**src/rtl/fsm1_pulse_driver.sv**
```systemverilog
// Drives the x input of a 4-state pulse counter to a requested state using the fewest pulses.
// Keeps a shadow copy of the counter state and predicts the counter's y output.
module fsm1_pulse_driver #(
  parameter int unsigned GAP_CYCLES = 2,
  parameter int unsigned GAP_W      = 4
) (
  input  logic       clk_i,
  input  logic       rst_i,
  input  logic       start_i,
  input  logic [1:0] target_i,
  output logic       x_out_o,
  output logic       busy_o,
  output logic       done_o,
  output logic [1:0] mirror_state_o,
  output logic       y_expect_o
);

  typedef enum logic [1:0] {StIdle, StPulse, StGap, StDone} state_e;

  // Value of the gap counter on the final idle cycle before the next pulse.
  localparam logic [GAP_W-1:0] GapLast = GAP_W'((GAP_CYCLES == 0) ? 0 : GAP_CYCLES - 1);

  state_e           state_q;
  logic [1:0]       remain_q;
  logic [1:0]       mirror_q;
  logic [GAP_W-1:0] gap_q;
  logic             x_q;
  logic             busy_q;
  logic             done_q;
  logic             y_q;

  logic [1:0] delta;
  logic [1:0] mirror_inc;

  // Forward distance from the shadow state to the target, wrapping mod 4.
  assign delta      = target_i - mirror_q;
  assign mirror_inc = mirror_q + 2'd1;

  always_ff @(posedge clk_i) begin
    if (rst_i) begin
      state_q  <= StIdle;
      remain_q <= 2'd0;
      mirror_q <= 2'd0;
      gap_q    <= '0;
      x_q      <= 1'b0;
      busy_q   <= 1'b0;
      done_q   <= 1'b0;
      y_q      <= 1'b0;
    end else begin
      x_q    <= 1'b0;
      done_q <= 1'b0;
      unique case (state_q)
        StIdle: begin
          if (start_i) begin
            busy_q <= 1'b1;
            if (delta == 2'd0) begin
              state_q <= StDone;
              done_q  <= 1'b1;
            end else begin
              state_q  <= StPulse;
              remain_q <= delta;
              x_q      <= 1'b1;
            end
          end
        end
        StPulse: begin
          // The counter advances on this same edge, so the shadow follows here.
          mirror_q <= mirror_inc;
          y_q      <= (mirror_inc == 2'd3);
          remain_q <= remain_q - 2'd1;
          if (remain_q == 2'd1) begin
            state_q <= StDone;
            done_q  <= 1'b1;
          end else if (GAP_CYCLES == 0) begin
            x_q <= 1'b1;
          end else begin
            state_q <= StGap;
            gap_q   <= '0;
          end
        end
        StGap: begin
          if (gap_q == GapLast) begin
            state_q <= StPulse;
            x_q     <= 1'b1;
          end else begin
            gap_q <= gap_q + GAP_W'(1);
          end
        end
        StDone: begin
          state_q <= StIdle;
          busy_q  <= 1'b0;
        end
        default: begin
          state_q <= StIdle;
          busy_q  <= 1'b0;
        end
      endcase
    end
  end

  assign x_out_o        = x_q;
  assign busy_o         = busy_q;
  assign done_o         = done_q;
  assign mirror_state_o = mirror_q;
  assign y_expect_o     = y_q;

endmodule

```
**config.mk**
```make
export PLATFORM = ihp-sg13g2
export DESIGN_NAME = fsm1_pulse_driver
export DESIGN_NICKNAME = d
export VERILOG_FILES = /design/src/rtl/fsm1_pulse_driver.sv
export SDC_FILE = /design/constraint.sdc
export NUM_CORES = 1
export LEC_CHECK = 0
export BUFFER_PORTS_ARGS = -buffer_cell sg13g2_buf_2
export CAP_MARGIN = 40
export CELL_PAD_IN_SITES_DETAIL_PLACEMENT = 0
export CELL_PAD_IN_SITES_GLOBAL_PLACEMENT = 1
export CORE_MARGIN = 20
export CORE_UTILIZATION = 30
export DETAILED_ROUTE_END_ITERATION = 12
export GPL_ROUTABILITY_DRIVEN = 0
export PLACE_DENSITY_LB_ADDON = 0.1
export REMOVE_ABC_BUFFERS = 1
export SLEW_MARGIN = 15
export SYNTH_ARGS = -nofsm -noshare
export SYNTH_HDL_FRONTEND = slang
export SYNTH_SLANG_ARGS = --single-unit
```
**constraint.sdc**
```tcl
create_clock -name clk_i -period 0.95 [get_ports clk_i]
set_input_delay 0.0475 -clock clk_i [delete_from_list [all_inputs] [get_ports clk_i]]
set_output_delay 0.0475 -clock clk_i [all_outputs]
set_load 0.01 [all_outputs]
```
**ihp-sg13g2_excerpts/config.mk**
```make
# Excerpt of ihp-sg13g2/config.mk
# A value set with ?= is a default, which the design's own settings replace.
export DONT_USE_CELLS += \
sg13g2_lgcp_1 \
sg13g2_sighold \
sg13g2_slgcp_1 \
sg13g2_dfrbp_2
export IO_PLACER_V ?= Metal2
export IO_PLACER_H ?= Metal3
export MIN_ROUTING_LAYER    ?= Metal2
export MAX_ROUTING_LAYER    ?= Metal5
```
**ihp-sg13g2_excerpts/tech.lef**
```lef
# Excerpt of ihp-sg13g2/lef/sg13g2_tech.lef
LAYER Metal1
  TYPE ROUTING ;
  DIRECTION HORIZONTAL ;
  PITCH 0.42 ;
  WIDTH 0.16 ;
END Metal1
LAYER Metal2
  TYPE ROUTING ;
  DIRECTION VERTICAL ;
  PITCH 0.48 ;
  WIDTH 0.20 ;
END Metal2
LAYER Metal3
  TYPE ROUTING ;
  DIRECTION HORIZONTAL ;
  PITCH 0.42 ;
  WIDTH 0.20 ;
END Metal3
LAYER Metal4
  TYPE ROUTING ;
  DIRECTION VERTICAL ;
  PITCH 0.48 ;
  WIDTH 0.20 ;
END Metal4
LAYER Metal5
  TYPE ROUTING ;
  DIRECTION HORIZONTAL ;
  PITCH 0.42 ;
  WIDTH 0.20 ;
END Metal5
# Excerpt of ihp-sg13g2/lef/sg13g2_stdcell.lef
SITE CoreSite
  CLASS CORE ;
  SIZE 0.48 BY 3.78 ;
END CoreSite
```
**ihp-sg13g2_excerpts/setRC.tcl**
```tcl
# Excerpt of ihp-sg13g2/setRC.tcl
# kohm/um and pF/um, for estimates until the routed wires are extracted.
set_layer_rc -layer Metal2 -resistance 2.53519E-03 -capacitance 1.69121E-04
set_layer_rc -layer Metal3 -resistance 1.54329E-03 -capacitance 1.82832E-04
set_layer_rc -layer Metal4 -resistance 6.31424E-04 -capacitance 1.66454E-04
set_layer_rc -layer Metal5 -resistance 6.84051E-04 -capacitance 8.57431E-05
set_wire_rc -signal -resistance 2.07259E-03 -capacitance 1.73072E-04
set_wire_rc -clock -resistance 2.48603E-03 -capacitance 1.44812E-04
```
**ihp-sg13g2_excerpts/cells.lib**
```liberty
/* Excerpt of the cell library that the flow read, with its values unchanged. It holds, for a
   selection of cell families, the type with the most instances after synthesis of the first run.
   Some cells of the worst setup path after layout of the first run are included. Some of that
   path's arcs have their delay table, with only the index points near the path's slews and loads.
   Of an arc's conditions, only those that set its delay on the path are kept. The other tables are
   samples, cut to their first index points. Other cells, attributes and tables are omitted. */
/* ihp-sg13g2/lib/sg13g2_stdcell_typ_1p20V_25C.lib */
library (sg13g2_stdcell_typ_1p20V_25C) {
  delay_model : table_lookup;
  capacitive_load_unit (1,pf);
  leakage_power_unit : "1pW";
  time_unit : "1ns";
  voltage_unit : "1V";
  input_threshold_pct_fall : 50;
  input_threshold_pct_rise : 50;
  nom_temperature : 25;
  nom_voltage : 1.2;
  output_threshold_pct_fall : 50;
  output_threshold_pct_rise : 50;
  slew_lower_threshold_pct_fall : 20;
  slew_lower_threshold_pct_rise : 20;
  slew_upper_threshold_pct_fall : 80;
  slew_upper_threshold_pct_rise : 80;
  operating_conditions (sg13g2_stdcell_typ_1p20V_25C) {
    process : 1;
    temperature : 25;
    voltage : 1.2;
  }
  lu_table_template (TIMING_DELAY_7x7ds1) {
    variable_1 : input_net_transition;
    variable_2 : total_output_net_capacitance;
  }
  power_lut_template (passive_POWER_7x1ds1) {
    variable_1 : input_transition_time;
  }
  cell (sg13g2_a21oi_1) {
    area : 9.072;
    cell_leakage_power : 114.477;
    pin (Y) {
      direction : "output";
      function : "!((A1*A2)+B1)";
    }
    pin (A1) {
      direction : "input";
      capacitance : 0.00301392;
    }
    pin (A2) {
      direction : "input";
      capacitance : 0.00304949;
    }
    pin (B1) {
      direction : "input";
      capacitance : 0.00287829;
    }
  }
  cell (sg13g2_a21oi_2) {
    area : 14.5152;
    pin (Y) {
      direction : "output";
      function : "!((A1*A2)+B1)";
      timing () {
        related_pin : "B1";
        timing_sense : negative_unate;
        timing_type : combinational;
        when : "(A1 * !A2)";
        cell_rise (TIMING_DELAY_7x7ds1) {
          index_1 ("0.0966, 0.174, 0.3294");
          index_2 ("0.001, 0.0468");
          values ( \
            "0.0660543, 0.212434", \
            "0.0811689, 0.246335", \
            "0.101726, 0.305888" \
          );
        }
      }
    }
    pin (A1) {
      direction : "input";
      capacitance : 0.00581304;
    }
    pin (A2) {
      direction : "input";
      capacitance : 0.00608028;
    }
    pin (B1) {
      direction : "input";
      capacitance : 0.00564011;
    }
  }
  cell (sg13g2_a221oi_1) {
    area : 14.5152;
    pin (Y) {
      direction : "output";
      function : "!((A1*A2)+(B1*B2)+C1)";
      timing () {
        related_pin : "B2";
        timing_sense : negative_unate;
        timing_type : combinational;
        when : "(A1 * !A2 * B1 * !C1)";
        cell_rise (TIMING_DELAY_7x7ds1) {
          index_1 ("0.0186, 0.0966");
          index_2 ("0.001, 0.0234");
          values ( \
            "0.107336, 0.3069", \
            "0.136267, 0.33759" \
          );
        }
      }
    }
    pin (A1) {
      direction : "input";
      capacitance : 0.00296655;
    }
    pin (A2) {
      direction : "input";
      capacitance : 0.00300247;
    }
    pin (B1) {
      direction : "input";
      capacitance : 0.00292453;
    }
    pin (B2) {
      direction : "input";
      capacitance : 0.00302059;
    }
    pin (C1) {
      direction : "input";
      capacitance : 0.0028559;
    }
  }
  cell (sg13g2_dfrbpq_1) {
    area : 48.9888;
    cell_leakage_power : 510.516;
    pin (Q) {
      direction : "output";
      function : "IQ";
      timing () {
        related_pin : "CLK";
        timing_sense : non_unate;
        timing_type : rising_edge;
        cell_fall (TIMING_DELAY_7x7ds1) {
          index_1 ("0.0186, 0.0966");
          index_2 ("0.001, 0.0234");
          values ( \
            "0.154285, 0.209118", \
            "0.191894, 0.246853" \
          );
        }
      }
    }
    pin (CLK) {
      direction : "input";
      capacitance : 0.00276968;
      internal_power () {
        rise_power (passive_POWER_7x1ds1) {
          index_1 ("0.0186, 0.0966, 0.174");
          values ( \
            "0.0110468, 0.0106605, 0.0106869" \
          );
        }
      }
    }
    pin (D) {
      direction : "input";
      capacitance : 0.00141962;
    }
    pin (RESET_B) {
      direction : "input";
      capacitance : 0.00508666;
    }
    ff (IQ,IQN) {
      clear : "RESET_B'";
      clocked_on : "CLK";
      next_state : "D";
    }
  }
  cell (sg13g2_inv_1) {
    area : 5.4432;
    cell_leakage_power : 63.0032;
    pin (Y) {
      direction : "output";
      function : "!(A)";
    }
    pin (A) {
      direction : "input";
      capacitance : 0.00286745;
    }
  }
  cell (sg13g2_nand2_1) {
    area : 7.2576;
    cell_leakage_power : 81.2456;
    pin (Y) {
      direction : "output";
      function : "!(A*B)";
    }
    pin (A) {
      direction : "input";
      capacitance : 0.00288593;
    }
    pin (B) {
      direction : "input";
      capacitance : 0.00297812;
    }
  }
  cell (sg13g2_nand2b_1) {
    area : 9.072;
    pin (Y) {
      direction : "output";
      function : "!(!A_N*B)";
      timing () {
        related_pin : "A_N";
        timing_sense : positive_unate;
        timing_type : combinational;
        cell_fall (TIMING_DELAY_7x7ds1) {
          index_1 ("0.0186, 0.0966");
          index_2 ("0.001, 0.0234, 0.039");
          values ( \
            "0.0626503, 0.158686, 0.222765", \
            "0.0948581, 0.191487, 0.25572" \
          );
        }
      }
    }
    pin (A_N) {
      direction : "input";
      capacitance : 0.00224218;
    }
    pin (B) {
      direction : "input";
      capacitance : 0.00302537;
    }
  }
  cell (sg13g2_nand3b_1) {
    area : 12.7008;
    pin (Y) {
      direction : "output";
      function : "!(!A_N*B*C)";
      timing () {
        related_pin : "C";
        timing_sense : negative_unate;
        timing_type : combinational;
        cell_fall (TIMING_DELAY_7x7ds1) {
          index_1 ("0.0186, 0.0966, 0.174");
          index_2 ("0.001, 0.0234, 0.039");
          values ( \
            "0.0602347, 0.196311, 0.289526", \
            "0.0852217, 0.226951, 0.320666", \
            "0.10193, 0.253028, 0.347963" \
          );
        }
      }
    }
    pin (A_N) {
      direction : "input";
      capacitance : 0.00222256;
    }
    pin (B) {
      direction : "input";
      capacitance : 0.00297309;
    }
    pin (C) {
      direction : "input";
      capacitance : 0.00298984;
    }
  }
  cell (sg13g2_nor2_1) {
    area : 7.2576;
    cell_leakage_power : 82.9235;
    pin (Y) {
      direction : "output";
      function : "!(A+B)";
    }
    pin (A) {
      direction : "input";
      capacitance : 0.00304068;
    }
    pin (B) {
      direction : "input";
      capacitance : 0.00291906;
    }
  }
}
```
* Word-level counts from Yosys, hierarchy flattened
Index checks and enable logic that the tools add are counted.
** Word-level totals
- Input bits :: 5
- Register bits :: 14
** Operators by class
- Multiplexer cells :: 21
- Equal/unequal tests :: 11
- Reduce and logical (&&, ||, !) cells :: 9
- Add/subtract/negate cells :: 4
** Operators with widths (number)
- two-way mux 2 bit :: 5
- inequality test 2 bit, second input constant :: 5
- two-way mux 1 bit :: 8
- two-way mux 4 bit :: 2
- case mux 2 bit (4 select lines) :: 1
- case mux 4 bit (2 select lines) :: 1
- == test 2 bit, second input constant :: 3
- case mux 1 bit (2 select lines) :: 3
- AND reduction 3 bit :: 2
- nonzero test 2 bit :: 3
- adder 4 x 1 -> 4 bit, second input constant :: 1
- == test 2 x 1 -> 1 bit, second input constant :: 2
- == test 4 x 1 -> 1 bit, second input constant :: 1
- zero test 2 bit :: 2
- case mux 2 bit (2 select lines) :: 1
- AND reduction 2 bit :: 2
- adder 2 x 1 -> 2 bit, second input constant :: 1
- subtractor 2 x 1 -> 2 bit, second input constant :: 1
- subtractor 2 bit :: 1

* Longest topological paths before layout
Gate-level depths: netlist of the first run.
- Word-level depth :: 5
- Mapped depth :: 5
- Mapped depth without buffers :: 4

* Least setup slack after synthesis of the first run
OpenSTA, ideal clock, no wires.
- Path kind :: reg-to-reg
- From :: register mirror_q[1] (netlist: mirror_state_o[1])
- To :: register remain_q[1]
- Setup time :: 138 ps
- Path buffers :: 0
- Slack :: 114 ps
- Cell stages (with the launch flop) :: 5
- Arrival time :: 698 ps
- Clock period less this slack :: 836 ps
- Path through :: dfrbpq_1 -> xnor2_1 -> nand2_1 -> a21o_1 -> a221oi_1
** Between the ends
- Longest elaborated chain between the ends :: 4
** RTL lines
- from (decl) :: RTL line 25 : logic [1:0] mirror_q;
- from (signal assigned) :: RTL line 68 : mirror_q <= mirror_inc;
- subtractor 2 bit * :: RTL line 36 : assign delta = target_i - mirror_q;
- two-way mux 2 bit or zero test 2 bit (tied branches) :: RTL line 56 : if (delta == 2'd0) begin
- two-way mux 2 bit or inequality test 2 bit (tied branches)
- case mux 2 bit (2 select lines) or AND reduction 3 bit (tied branches)
- to (signal assigned) :: RTL line 61 : remain_q <= delta;
- to (signal assigned) :: RTL line 70 : remain_q <= remain_q - 2'd1;
- to (decl) :: RTL line 24 : logic [1:0] remain_q;
Every way passes the cells marked *; elsewhere a longest branch is shown, timed or not. The select of a mux whose other input is x is not followed.
A chain may end at the register's enable or synchronous reset.

* Worst setup path after layout of the first run
- From :: register state_q[0]
- To :: register gap_q[1]
** Between the ends
- Longest elaborated chain between the ends :: 3
** RTL lines
- from (decl) :: RTL line 23 : state_e state_q;
- from (signal assigned) :: RTL line 41 : state_q <= StIdle;
- from (signal assigned) :: RTL line 57 : state_q <= StDone;
- from (signal assigned) :: RTL line 60 : state_q <= StPulse;
- == test 2 bit or == test 2 x 1 -> 1 bit (tied branches) :: RTL line 52 : unique case (state_q)
- inequality test 2 bit (no line) or nonzero test 2 bit (tied branches)
- AND reduction 3 bit (no line)
- to (signal assigned) :: RTL line 86 : gap_q <= gap_q + GAP_W'(1);
- to (decl) :: RTL line 26 : logic [GAP_W-1:0] gap_q;
Several ways; a longest one is shown, not always the timed one.

* Use of the excerpt's cells after synthesis of the first run
** Cells by type
- dfrbpq_1 :: number 14, area 685.8 sq um
- a21oi_1 :: number 9, area 81.6 sq um
- nand2_1 :: number 8, area 58.1 sq um
- nor2_1 :: number 7, area 50.8 sq um
- inv_1 :: number 6, area 32.7 sq um
- nand2b_1 :: number 5, area 45.4 sq um
- a221oi_1 :: number 3, area 43.5 sq um
- nand3b_1 :: number 2, area 25.4 sq um
- other types (18) :: number 38, area 428.2 sq um
- all cells :: number 92, area 1451.5 sq um

* Slew, load and delay along the final worst setup path of the first run
Extracted parasitics: loads include the wires, and delays are computed at the effective capacitance, not at the whole load.
** Start of the path
- Path kind :: reg-to-reg
- Launch clock arrival :: 0.1830 ns
** Arcs
- dfrbpq_1 :: timing arc CLK -> Q, edges rise -> fall, input wire delay 0.0000 ns, input slew 0.0882 ns, fanout 5, load capacitance 0.0211 pF, arc delay 0.2370 ns, output arrival 0.4200 ns
- nand2b_1 :: timing arc A_N -> Y, edges fall -> fall, input wire delay 0.0002 ns, input slew 0.0724 ns, fanout 4, load capacitance 0.0185 pF, arc delay 0.1602 ns, output arrival 0.5804 ns
- a21oi_2 :: timing arc B1 -> Y, edges fall -> rise, input wire delay 0.0001 ns, input slew 0.1197 ns, fanout 2, load capacitance 0.0091 pF, arc delay 0.0974 ns, output arrival 0.6780 ns
- nand3b_1 :: timing arc C -> Y, edges rise -> fall, input wire delay 0.0001 ns, input slew 0.0768 ns, fanout 1, load capacitance 0.0033 pF, arc delay 0.0935 ns, output arrival 0.7716 ns
- a221oi_1 :: timing arc B2 -> Y, edges fall -> rise, input wire delay 0.0000 ns, input slew 0.0620 ns, fanout 1, load capacitance 0.0032 pF, arc delay 0.1433 ns, output arrival 0.9149 ns
** At the end point
- Arrival time :: 0.9149 ns
- Required time :: 0.9897 ns
- Slack :: 0.0748 ns

==> flow_summary.json, run 1 <==
{
  "vias": 688,
  "core-area_um2": 4440,
  "cts_made_buffers": 3,
  "area_growth_syn_to_layout_pct": 19.0,
  "wl_metal4_um": 56,
  "die_area_um2": 12000,
  "clkTransAtPathRegs_ns": 0.09,
  "rsz0062_at_grt": "no",
  "drv_fanout": 0,
  "grt_overflow_total": 0,
  "grt_pass1_vias": 722,
  "grt_first_pass_wirelength_mm": 4.15,
  "reg2reg_depth": 4,
  "slew_headroom_pct": 93.5,
  "grt_use_metal3_pct": 5.13,
  "cp.arrival_ns": 0.91,
  "ys_warn_count": 1,
  "final_util_pct": 38.9,
  "rrSetupSlack_ns": 0.07,
  "metal2_length_mm": 1.24,
  "globalRoute.busiestLayer": "Metal2",
  "grt_antenna_before_repair": 0,
  "routed_wl_mm": 2.46,
  "fmax_mhz": 1140,
  "cts_tree": "built",
  "die_width_um": 110,
  "wl_per_cell_um": 19.4,
  "crit_path_end_kind": "flop",
  "hold_buffers": 0,
  "synth_area_leader_cell": "dfrbpq_1",
  "start_util_pct": 32.7,
  "cts.sinks": 14,
  "metal4_usage_pct": 0,
  "syn-cell-area_um2": 1450,
  "n_fill_cell": 295,
  "taps": 0,
  "wl_metal3_mm": 1.17,
  "pin_count": 11,
  "rows": 17,
  "final_max_slew_viol_count": 0,
  "setup.worst_path.start": "state_q[0]",
  "finalSetupViolations": 0,
  "synthTopCellsByArea": "dfrbpq_1, a21oi_1, nand2_1",
  "avgViaCountPerCell": 5.42,
  "yosysSeqAreaShare_pct": 47.3,
  "drt_first_pass_iters": 4,
  "hp-class": "primary input to flop",
  "clock-root-buffer": "buf_2",
  "first_iter_violations": 31,
  "grt_max_degree": 9,
  "worst_slew_pin_slew_ns": 0.163,
  "status": "completed",
  "ant_nets": 0,
  "metal2_usage_pct": 7.50,
  "finalSetupTns_ns": 0,
  "crit_fanout": 5,
  "start_kind": "flop",
  "dp_hpwl_mm": 1.94,
  "timing.rr.end": "gap_q[1]",
  "htreeDepth": 1,
  "ir_worst_vdd_mv": 7.29,
  "clockBufferDepth": 2,
  "drc_errors": 0,
  "portBuffers": 10,
  "synth_cell_type_count": 26,
  "hold_viol": 0,
  "cp.required_ns": 0.99,
  "nets": 134,
  "synth_seq_cells": 14,
  "avgSynthCellArea_um2": 15.8,
  "die_h_um": 110,
  "final_cell_mix": "tiehi, buf_2, dfrbpq_1, buf_1",
  "max-cap-violations": 0,
  "drive_gt1_share_pct": 16.5,
  "insertion_delay_ns": 0.18,
  "postSynthCellCount": 92,
  "critical_path_class": "flop to flop",
  "n_antenna_cell": 0,
  "power_density_nw_per_um2": 973,
  "fin_crit_sh_pct": 92.1,
  "ff_latch_area_um2": 688,
  "grtUsageTotal_pct": 3.09,
  "synth_top_area_share_pct": 47.3,
  "fin_skew_ns": 0.00954,
  "critPathCapture": "gap_q[1]",
  "rr_startpoint": "state_q[0]",
  "multi_input_area_um2": 699,
  "leakage_nw": 173,
  "fin_crit_ns": 0.875
}
-- per-layer routing --
metal   vias up  share of wire [%]
Metal1      384                  -
Metal2      294                 50
Metal3       10                 48
Metal4        0                2.3
Metal5        -                  0
-- final cells by class --
class                      count  area share, %
inverter                       6           1.89
clock buffer                   3           1.58
tie                           14           5.88
sequential                    14           39.8
timing repair buffer          22           10.4
multi-input combinational     68           40.4
-- synth_stat cells, drive strengths merged --
cell type / count
and3: 1
nand3b: 2
nor2b: 4
o21ai: 5
inv: 6
xnor2: 4
tiehi: 1
nor2: 7
a22oi: 1
or2: 2
nand2: 8
xor2: 1
nor3: 5
dfrbpq: 14
nand3: 5
buf: 3
nor4: 1
mux2: 1
a21o: 3
nand2b: 6
a21oi: 9
a221oi: 3
-- flip-flops by register name, indices dropped and copies added, names as in the netlist --
register and cells:
y_expect_o 1, gap_q 4, busy_o 1, mirror_state_o 2, x_out_o 1, done_o 1, state_q 2, remain_q 2
-- worst max-delay path, cell delays in order (launching register included) --
cell and delay (ns):
dfrbpq_1 0.24, nand2b_1 0.16, a21oi_2 0.10, nand3b_1 0.09, a221oi_1 0.14
-- cells by family (layout without fill, tap and decap cells) --
logic type,Yosys count,after routing,synth area share [%]
simple gates,41,41,26.0
mux,1,1,1.25
other cells,1,14,0.500
xor+xnor,5,5,5.00
buf+inv,9,31,4.88
flops,14,14,47.3
compound gates,21,21,15.1
-- report_power, final --
group / switching [mW] / internal, mW
sequential: 0.0543 / 0.931
combinational: 0.266 / 0.240
clock: 0.125 / 0.0640
total: 0.445 / 1.23
-- metrics by stage --
stage	setup WS [ns]	hold slack, ns	cell area (µm²)	power [mW]	std cells
2_1_floorplan	0.0777	0.100	1510	1.33	102
3_3_place_gp	0.0708	0.266	1670	1.50	122
3_5_place_dp	0.0874	0.262	1670	1.49	122
4_1_cts	0.0521	0.0533	1700	1.67	125
5_1_grt	0.00946	0.0460	1730	1.79	127
6_report	0.0748	0.0543	1730	1.68	127
-- timing repair --
action | in CTS | in global routing
setup endpoints to repair | 0 | 5
setup buffers | 0 | 2
gates resized for setup | 0 | 3
-- worst min-delay path by stage --
| stage | from | end | slack (ns) | cells past startpoint |
|---|---|---|---|---|
| 6_report | rst_i | busy_o | 0.05 | 2 |
| 5_1_grt | rst_i | busy_o | 0.05 | 2 |
| 4_1_cts | rst_i | busy_o | 0.05 | 2 |
| 3_5_place_dp | rst_i | busy_o | 0.26 | 2 |
| 3_3_place_gp | rst_i | busy_o | 0.27 | 2 |
| 2_1_floorplan | rst_i | gap_q[0] | 0.10 | 1 |
(Power assumes the default switching activity.)
==> inputs of run 2 (changes only) <==
--- a/config.mk
+++ b/config.mk
@@ -13,8 +13,10 @@
 export CORE_UTILIZATION = 30
 export DETAILED_ROUTE_END_ITERATION = 12
 export GPL_ROUTABILITY_DRIVEN = 0
+export MAX_ROUTING_LAYER = Metal4
 export PLACE_DENSITY_LB_ADDON = 0.1
 export REMOVE_ABC_BUFFERS = 1
+export SETUP_SLACK_MARGIN = 0.5
 export SLEW_MARGIN = 15
 export SYNTH_ARGS = -nofsm -noshare
 export SYNTH_HDL_FRONTEND = slang
==> flow_summary.json, run 2 (synthesis results as in run 1) <==
{
  "drc_errors": 0,
  "area_growth_syn_to_layout_pct": 35.1,
  "start_kind": "flop",
  "core-area_um2": 4440,
  "avgViaCountPerCell": 5.17,
  "final_cell_mix": "buf_1, buf_2, tiehi, dfrbpq_1, a21oi_1",
  "drive_gt1_share_pct": 26.7,
  "layout_commonest_cell": "buf_1",
  "status": "completed",
  "insertion_delay_ns": 0.18,
  "cp.arrival_ns": 0.96,
  "preCtsSetupSlack_ns": 0.0874,
  "ant_nets": 0,
  "rsz0062_at_grt": "yes",
  "fin_crit_sh_pct": 94.9,
  "hp-class": "primary input to flop",
  "critical_path_class": "flop to flop",
  "cts_made_buffers": 3,
  "crit_path_end_kind": "flop",
  "clock-root-buffer": "buf_2",
  "fin_crit_ns": 0.901,
  "n_fill_cell": 280,
  "rows": 17,
  "grt_max_degree": 9,
  "leakage_nw": 164,
  "grt_pass1_vias": 758,
  "portBuffers": 10,
  "crit_path_top_delay_cell": "dfrbpq_2",
  "multi_input_area_um2": 731,
  "fin_skew_ns": 0.00738,
  "grtUsageTotal_pct": 4.45,
  "rrSetupSlack_ns": 0.05,
  "die_area_um2": 12000,
  "wl_per_cell_um": 19.1,
  "final.setup.worst_slack_ns": 0.0488,
  "grt_first_pass_wirelength_mm": 4.32,
  "max-cap-violations": 0,
  "slew_headroom_pct": 93.9,
  "routed_wl_mm": 2.79,
  "taps": 0,
  "grt_overflow_total": 0,
  "htreeDepth": 1,
  "clockBufferDepth": 2,
  "drv_fanout": 0,
  "vias": 755,
  "die_width_um": 110,
  "cts.sinks": 14,
  "largest_reg_flops": 4,
  "ir_worst_vdd_mv": 7.38,
  "path_cells": "xnor2_1 > buf_2 > nand3_1 > a21o_1 > a21oi_2",
  "fmax_mhz": 1110,
  "final_max_slew_viol_count": 0,
  "crit_fanout": 3,
  "cts_tree": "built",
  "n_antenna_cell": 0,
  "cp.required_ns": 1.01,
  "drt_first_pass_iters": 3,
  "grt_antenna_before_repair": 0,
  "start_util_pct": 32.7,
  "hold_viol": 0,
  "nets": 153,
  "finalSetupTns_ns": 0,
  "power_density_nw_per_um2": 939,
  "first_iter_violations": 34,
  "die_h_um": 110,
  "dp_hpwl_mm": 1.94,
  "finalSetupViolations": 0,
  "worst_slew_pin_slew_ns": 0.152,
  "slowest_delay_ns": 0.21,
  "clkTransAtPathRegs_ns": 0.08,
  "pin_count": 11,
  "ff_latch_area_um2": 695,
  "largest-register": "gap_q"
}
run 2: cell count changes in the layout (fill, tap and decap cells not counted), moves of 3 or more:
cell and change:
buf_8 +3, nand2_1 -3, dfrbpq_1 -4, nand2_2 +3, buf_2 +4, buf_1 +12, dfrbpq_2 +4
run 2: area by class of cell:
| class | instances | share of cell area (%) |
|---|---|---|
| Multi-Input combinational cell | 68 | 37.3 |
| Sequential cell | 14 | 35.4 |
| Timing Repair Buffer | 41 | 19.1 |
| Tie cell | 14 | 5.18 |
| Inverter | 6 | 1.67 |
| Clock buffer | 3 | 1.39 |
run 2: stage by stage:
step	total power [mW]	hold slack [ns]	instance area (µm²)	util [%]	std cells
detailed placement	1.49	0.262	1670	37.6	122
finish	1.84	0.0594	1960	44.2	146
floorplan	1.33	0.100	1510	-	102
CTS	1.76	0.0532	1850	41.5	141
global placement	1.50	0.266	1670	37.6	122
global route	1.95	0.0457	1960	44.2	146
run 2: layer usage:
| metal | share of wire, % | routed length [µm] | global-route usage, % |
|---|---|---|---|
| Metal5 | 0 | 0 | - |
| Metal2 | 55 | 1520 | 8.21 |
| Metal4 | 1.7 | 46 | 0 |
| Metal3 | 44 | 1220 | 4.95 |
run 2: critical path: cells and delay by family, from the launching register on:
family,cells,cell delay [ns]
and+or+nand+nor,1,0.10
buffers and inverters,1,0.12
xor gates and xnor gates,1,0.12
DFF,1,0.21
AOI/OAI and AO/OA,2,0.22
run 2: path summary, 6_finish.rpt:
path	startpoint	endpoint	depth (start not counted)
worst max-delay path	mirror_state_o[1]	state_q[1]	5
worst min-delay path	rst_i	busy_o	2
worst max register to register	mirror_state_o[1]	state_q[1]	5
worst min register to register	gap_q[3]	gap_q[3]	2
run 2: where the power goes:
| part | switching (mW) | internal, mW |
|---|---|---|
| clock | 0.121 | 0.0639 |
| combinational | 0.323 | 0.343 |
| sequential | 0.0508 | 0.939 |
| total | 0.495 | 1.35 |
run 2: timing repair:
action	CTS	global route
setup endpoints to repair	20	20
pin swaps	13	9
gates resized for setup	11	12
hold endpoints to repair	0	0
hold buffers	0	0
setup buffers	16	5
gates cloned	0	0
